--- src/rtl/mips_pkg.sv ---
// Shared MIPS front-end definitions: widths, opcodes and the fetch FSM state type.
package mips_pkg;

  localparam int unsigned XLEN    = 32;
  localparam int unsigned INSTR_W = 32;
  localparam int unsigned OP_W    = 6;

  localparam logic [OP_W-1:0] OP_RTYPE = 6'b000000;
  localparam logic [OP_W-1:0] OP_LW    = 6'b100011;
  localparam logic [OP_W-1:0] OP_SW    = 6'b101011;
  localparam logic [OP_W-1:0] OP_BEQ   = 6'b000100;
  localparam logic [OP_W-1:0] OP_J     = 6'b000010;

  typedef enum logic [1:0] {
    BOOT  = 2'd0,
    FETCH = 2'd1,
    EXEC  = 2'd2
  } fetch_state_t;

endpackage

--- src/rtl/next_pc_sel.sv ---
// Combinational next-PC datapath: pc+4, sign-extended branch target, jump target and select mux.
module next_pc_sel
  import mips_pkg::*;
(
  input  logic [XLEN-1:0] pc,
  input  logic [15:0]     imm16,
  input  logic [25:0]     jidx,
  input  logic            pcsrc,
  input  logic            is_jump,
  output logic [XLEN-1:0] pc_plus4_c,
  output logic [XLEN-1:0] next_pc_c
);

  logic [XLEN-1:0] branch_off;
  logic [XLEN-1:0] branch_target;
  logic [XLEN-1:0] jump_target;

  // Modulo-2^32 arithmetic: wrap past 32'hFFFF_FFFC and backward branches is intended.
  assign pc_plus4_c    = pc + XLEN'(4);
  assign branch_off    = {{14{imm16[15]}}, imm16, 2'b00};
  assign branch_target = pc_plus4_c + branch_off;
  assign jump_target   = {pc_plus4_c[31:28], jidx, 2'b00};

  always_comb begin
    next_pc_c = pc_plus4_c;
    if (is_jump) begin
      next_pc_c = jump_target;
    end else if (pcsrc) begin
      next_pc_c = branch_target;
    end
  end

endmodule

--- src/rtl/instr_fetch_unit.sv ---
// PC, instruction register and BOOT/FETCH/EXEC sequencer in front of the single-cycle controller.
// Define FETCH_JUMP_EN to let opcode j override pcsrc with the pseudo-direct jump target.
module instr_fetch_unit
  import mips_pkg::*;
#(
  parameter logic [XLEN-1:0] RESET_PC = 32'h0000_0000
) (
  input  logic               clk,
  input  logic               rst_n,
  output logic               imem_req,
  output logic [XLEN-1:0]    imem_addr,
  input  logic [INSTR_W-1:0] imem_rdata,
  input  logic               imem_ready,
  input  logic               pcsrc,
  input  logic               ex_stall,
  output logic [INSTR_W-1:0] instr,
  output logic [OP_W-1:0]    op,
  output logic [5:0]         funct,
  output logic               instr_valid,
  output logic [XLEN-1:0]    pc,
  output logic [XLEN-1:0]    pc_plus4
);

  fetch_state_t    state;
  fetch_state_t    next_state;
  logic            load_instr;
  logic            load_pc;
  logic            is_jump;
  logic [XLEN-1:0] next_pc;

  assign imem_addr = pc;
  assign op        = instr[31:26];
  assign funct     = instr[5:0];

`ifdef FETCH_JUMP_EN
  assign is_jump = (op == OP_J);
`else
  assign is_jump = 1'b0;
`endif

  next_pc_sel u_next_pc_sel (
    .pc         (pc),
    .imm16      (instr[15:0]),
    .jidx       (instr[25:0]),
    .pcsrc      (pcsrc),
    .is_jump    (is_jump),
    .pc_plus4_c (pc_plus4),
    .next_pc_c  (next_pc)
  );

  always_ff @(posedge clk or negedge rst_n) begin
    if (!rst_n) begin
      state <= BOOT;
    end else begin
      state <= next_state;
    end
  end

  // pcsrc only matters through load_pc, which fires solely on the edge leaving EXEC.
  always_comb begin
    next_state = state;
    load_instr = 1'b0;
    load_pc    = 1'b0;
    case (state)
      BOOT: next_state = FETCH;
      FETCH: begin
        if (imem_ready) begin
          load_instr = 1'b1;
          next_state = EXEC;
        end
      end
      EXEC: begin
        if (!ex_stall) begin
          load_pc    = 1'b1;
          next_state = FETCH;
        end
      end
      default: next_state = BOOT;
    endcase
  end

  // Handshake flags are registered copies of the upcoming state decode.
  always_ff @(posedge clk or negedge rst_n) begin
    if (!rst_n) begin
      imem_req    <= 1'b0;
      instr_valid <= 1'b0;
      instr       <= '0;
      pc          <= RESET_PC;
    end else begin
      imem_req    <= (next_state == FETCH);
      instr_valid <= (next_state == EXEC);
      if (load_instr) begin
        instr <= imem_rdata;
      end
      if (load_pc) begin
        pc <= next_pc;
      end
    end
  end

endmodule

--- config.mk ---
export PLATFORM = asap7
export DESIGN_NAME = instr_fetch_unit
export DESIGN_NICKNAME = d
export VERILOG_FILES = /design/src/rtl/mips_pkg.sv /design/src/rtl/next_pc_sel.sv /design/src/rtl/instr_fetch_unit.sv
export SDC_FILE = /design/constraint.sdc
export NUM_CORES = 1
export LEC_CHECK = 0
export BUFFER_PORTS_ARGS = -buffer_cell BUFx2_ASAP7_75t_R
export CORE_MARGIN = 1
export CORE_UTILIZATION = 50
export CORNER = BC
export CTS_CLUSTER_DIAMETER = 15
export DETAILED_ROUTE_END_ITERATION = 16
export GPL_TIMING_DRIVEN = 0
export HOLD_SLACK_MARGIN = 15.0
export PLACE_DENSITY = 0.74
export SYNTH_ARGS = -nofsm -noshare
export SYNTH_HDL_FRONTEND = slang
export SYNTH_SLANG_ARGS = --single-unit
--- constraint.sdc ---
# times in ps, capacitances in fF
create_clock -name clk -period 740 [get_ports clk]
set_input_delay 111 -clock clk [delete_from_list [all_inputs] [get_ports clk]]
set_output_delay 111 -clock clk [all_outputs]
set_load 5 [all_outputs]
==> impl_metrics.env <==
export IMPL_status="completed"
export IMPL_crit_top_cell="OR4x1"
export IMPL_final_cell_mix="BUFx2 (256), INVx1 (90), DFFASRHQNx1 (64), TIEHIx1 (64), AO21x1 (63)"
export IMPL_seq_area_frac_synth_pct=25.5
export IMPL_hpwl_mm=1.81
export IMPL_fin_tns_setup_ps=0
export IMPL_ys_flop_type="DFFASRHQNx1"
export IMPL_slew_headroom_pct=29.2
export IMPL_setup_viol=0
export IMPL_num_rows=50
export IMPL_p_total_uw=1920
export IMPL_holdPathStages=1
export IMPL_hold_class="reg2reg"
export IMPL_period_share_pct=62.7
export IMPL_skew_ps=3.71
export IMPL_ff_latch_area_um2=24.3
export IMPL_fp_dieW_um=15.8
export IMPL_fin_util_pct=62.1
export IMPL_avgRoutedWirePerCell_um=2.04
export IMPL_clock_latency_ps=48
export IMPL_syn_area_per_cell_um2=0.122
export IMPL_ys_warnings_count=1
export IMPL_slew_viol_final=0
export IMPL_ctsResizeCount=0
export IMPL_worstPathMaxFanout=9
export IMPL_postCtsSetupRepairBufs=0
export IMPL_worst_setup_path_end_kind="output pin"
export IMPL_clkSinkCount=64
export IMPL_syn_area_um2=95.0
export IMPL_path_depth=9
export IMPL_rsz0062_at_grt="no"
export IMPL_hold_viol_final=0
export IMPL_port_buffer_count=171
export IMPL_power_leakage_uw=0.0686
export IMPL_drt_iter0_drc=176
export IMPL_grt_pass1_wl_mm=3.57
export IMPL_start_util_pct=51.3
export IMPL_ant_nets=0
export IMPL_dieArea_um2=249
export IMPL_cts_buffers=9
export IMPL_root_buffer="BUFx4"
export IMPL_critical_path_buf_inv_count=3
export IMPL_crit_arrival_ps=353
export IMPL_grt_pass1_vias=7221
export IMPL_drv_cap=0
export IMPL_remaining_drc_errors=0
export IMPL_crit_required_ps=629
export IMPL_dr_total_vias=7943
export IMPL_drt_first_pass_iters=4
export IMPL_grt_max_degree=65
export IMPL_reg2reg_from="imem_addr[6]"
export IMPL_critPathLaunchType="flip-flop"
export IMPL_fill_cells=1128
export IMPL_cp_slowest_stage_delay_ps=60
export IMPL_cts_hold_buffers=0
export IMPL_worstMarginPinSlew_ps=226
export IMPL_cpLargestDelayFamily="simple AND/OR/NAND/NOR gates"
export IMPL_clockBufferDepth=2
export IMPL_startpoint="imem_addr[13]"
export IMPL_area_growth_pct=21.1
export IMPL_synth_seq_cells=64
export IMPL_final_common_cell="BUFx2"
export IMPL_die_y_um=15.8
export IMPL_async_flop_share_pct=100
export IMPL_finalWirelength_mm=2.31
export IMPL_antenna_cells=0
export IMPL_core_area_um2=185
export IMPL_ys_types=45
export IMPL_grt_usage_pct=11.2
export IMPL_gr_total_overflow=0
export IMPL_cts_tree="built"
export IMPL_synthCells=780
export IMPL_htree_levels=3
export IMPL_crit_path_top_delay_cell="DFFASRHQNx1"
export IMPL_drive_above_1_share_pct=48.3
export IMPL_ir_drop_mv=3.29
export IMPL_boundaryPins=179
export IMPL_period_minus_slack_ps=464
export IMPL_clock_fmax_mhz=2150
export IMPL_path_class="reg2out"
export IMPL_gp_congestion=0.595
export IMPL_hold_ws_ps=45.7
export IMPL_clk_pin_slew_ps=16
export IMPL_worst_r2r_cell_count=12
export IMPL_setup_ws_ps=276
export IMPL_powerDensity_nw_per_um2=16700
export IMPL_multi_input_comb_area_um2=59.1
export IMPL_routed_via_density=7.00
export IMPL_dp_slack_ps=331
export IMPL_hold_path_startpoint="imem_addr[31]"
export IMPL_path_cells="OR4x2 -> OR4x1 -> BUFx6f -> OR3x1 -> OR4x1 -> OR2x2 -> XNOR2x2 -> INVx1 -> BUFx2"
export IMPL_fin_nets=1069
## Yosys cell counts, drive strengths merged, types with 5 or more instances
| cell type | count | area, um2 |
|---|---|---|
| INV | 95 | 4.26 |
| BUF | 94 | 7.23 |
| DFFASRHQN | 64 | 24.3 |
| AO21 | 63 | 5.51 |
| AND2 | 57 | 4.99 |
| XNOR2 | 55 | 8.88 |
| OR3 | 41 | 3.59 |
| OA21 | 40 | 4.08 |
| NAND2 | 33 | 2.95 |
| AND3 | 32 | 2.80 |
| OR2 | 22 | 1.92 |
| NOR2 | 21 | 1.84 |
| OR4 | 20 | 2.06 |
| AOI21 | 16 | 1.87 |
| OA211 | 13 | 1.52 |
| OAI21 | 13 | 1.52 |
| NOR3 | 10 | 1.60 |
| AOI211 | 9 | 1.57 |
| OA31 | 9 | 1.97 |
| OR5 | 9 | 1.05 |
| AND4 | 8 | 0.816 |
| MAJ | 7 | 0.919 |
| AND5 | 6 | 0.700 |
| AO221 | 5 | 0.729 |
| AOI221 | 5 | 1.02 |
| NAND3 | 5 | 0.802 |
## flip-flops by register name, indices dropped and copies added, names as in the netlist
| name | flops |
|---|---|
| imem_addr | 30 |
| instr | 32 |
| instr_valid | 1 |
| state | 1 |
## routing by layer
layer	global-route usage, %	wire length (um)	up-vias
M7	0	0	-
M6	0	0	0
M5	2.97	76	0
M4	4.44	302	84
M3	22.9	1110	543
M2	24.5	818	4278
M1	-	-	3038
## final timing paths
path,end,slack (ps)
max reg2reg,imem_addr[26],344
min in group asynchronous,instr_valid,99
min reg2reg,imem_addr[31],46
max,pc_plus4[30],276
max in group asynchronous,instr[12],592
min,imem_addr[31],46
## worst register-to-register path, stage by stage (launching register included)
cell	delay (ps)
DFFASRHQNx1	62
OR5x1	43
BUFx3	25
NOR3x1	37
XNOR2x2	31
AOI211x1	16
AO31x2	19
AO21x1	21
OR5x1	47
AO21x1	29
AOI211x1	14
AO31x2	23
XNOR2x1	16
## final cells by class
| type | count | share of cell area (%) |
|---|---|---|
| clock buffers | 13 | 1.37 |
| multi-input cells | 525 | 51.4 |
| clock inverters | 2 | 0.127 |
| well taps | 100 | 2.53 |
| inverters | 95 | 3.70 |
| tie cells | 70 | 2.66 |
| repair buffers | 171 | 10.8 |
| flip-flops and latches | 64 | 21.1 |
| plain buffers | 94 | 6.29 |
## cell families after synthesis
| group | count (synthesis) | synth area share [%] |
|---|---|---|
| AOI/OAI and AO/OA | 194 | 24.6 |
| xor gates and xnor gates | 58 | 9.86 |
| adders and majority gates | 9 | 1.40 |
| buffers and inverters | 189 | 12.1 |
| DFF | 64 | 25.5 |
| other | 2 | 0.0921 |
| and+or+nand+nor | 264 | 26.4 |
## stage by stage
step / area [um2] / std cells
6_report: 115 / 1134
5_1_grt: 115 / 1134
4_1_cts: 115 / 1134
3_5_place_dp: 113 / 1119
3_3_place_gp: 113 / 1119
2_1_floorplan: 97.9 / 848
## where the power goes
part / switching (uW) / internal [uW] / leakage [uW]
clock: 49.2 / 53.1 / 0.00136
combinational: 832 / 699 / 0.0596
sequential: 61.3 / 225 / 0.00763
total: 943 / 977 / 0.0686
No activity file was read; power rests on OpenSTA's default activity.
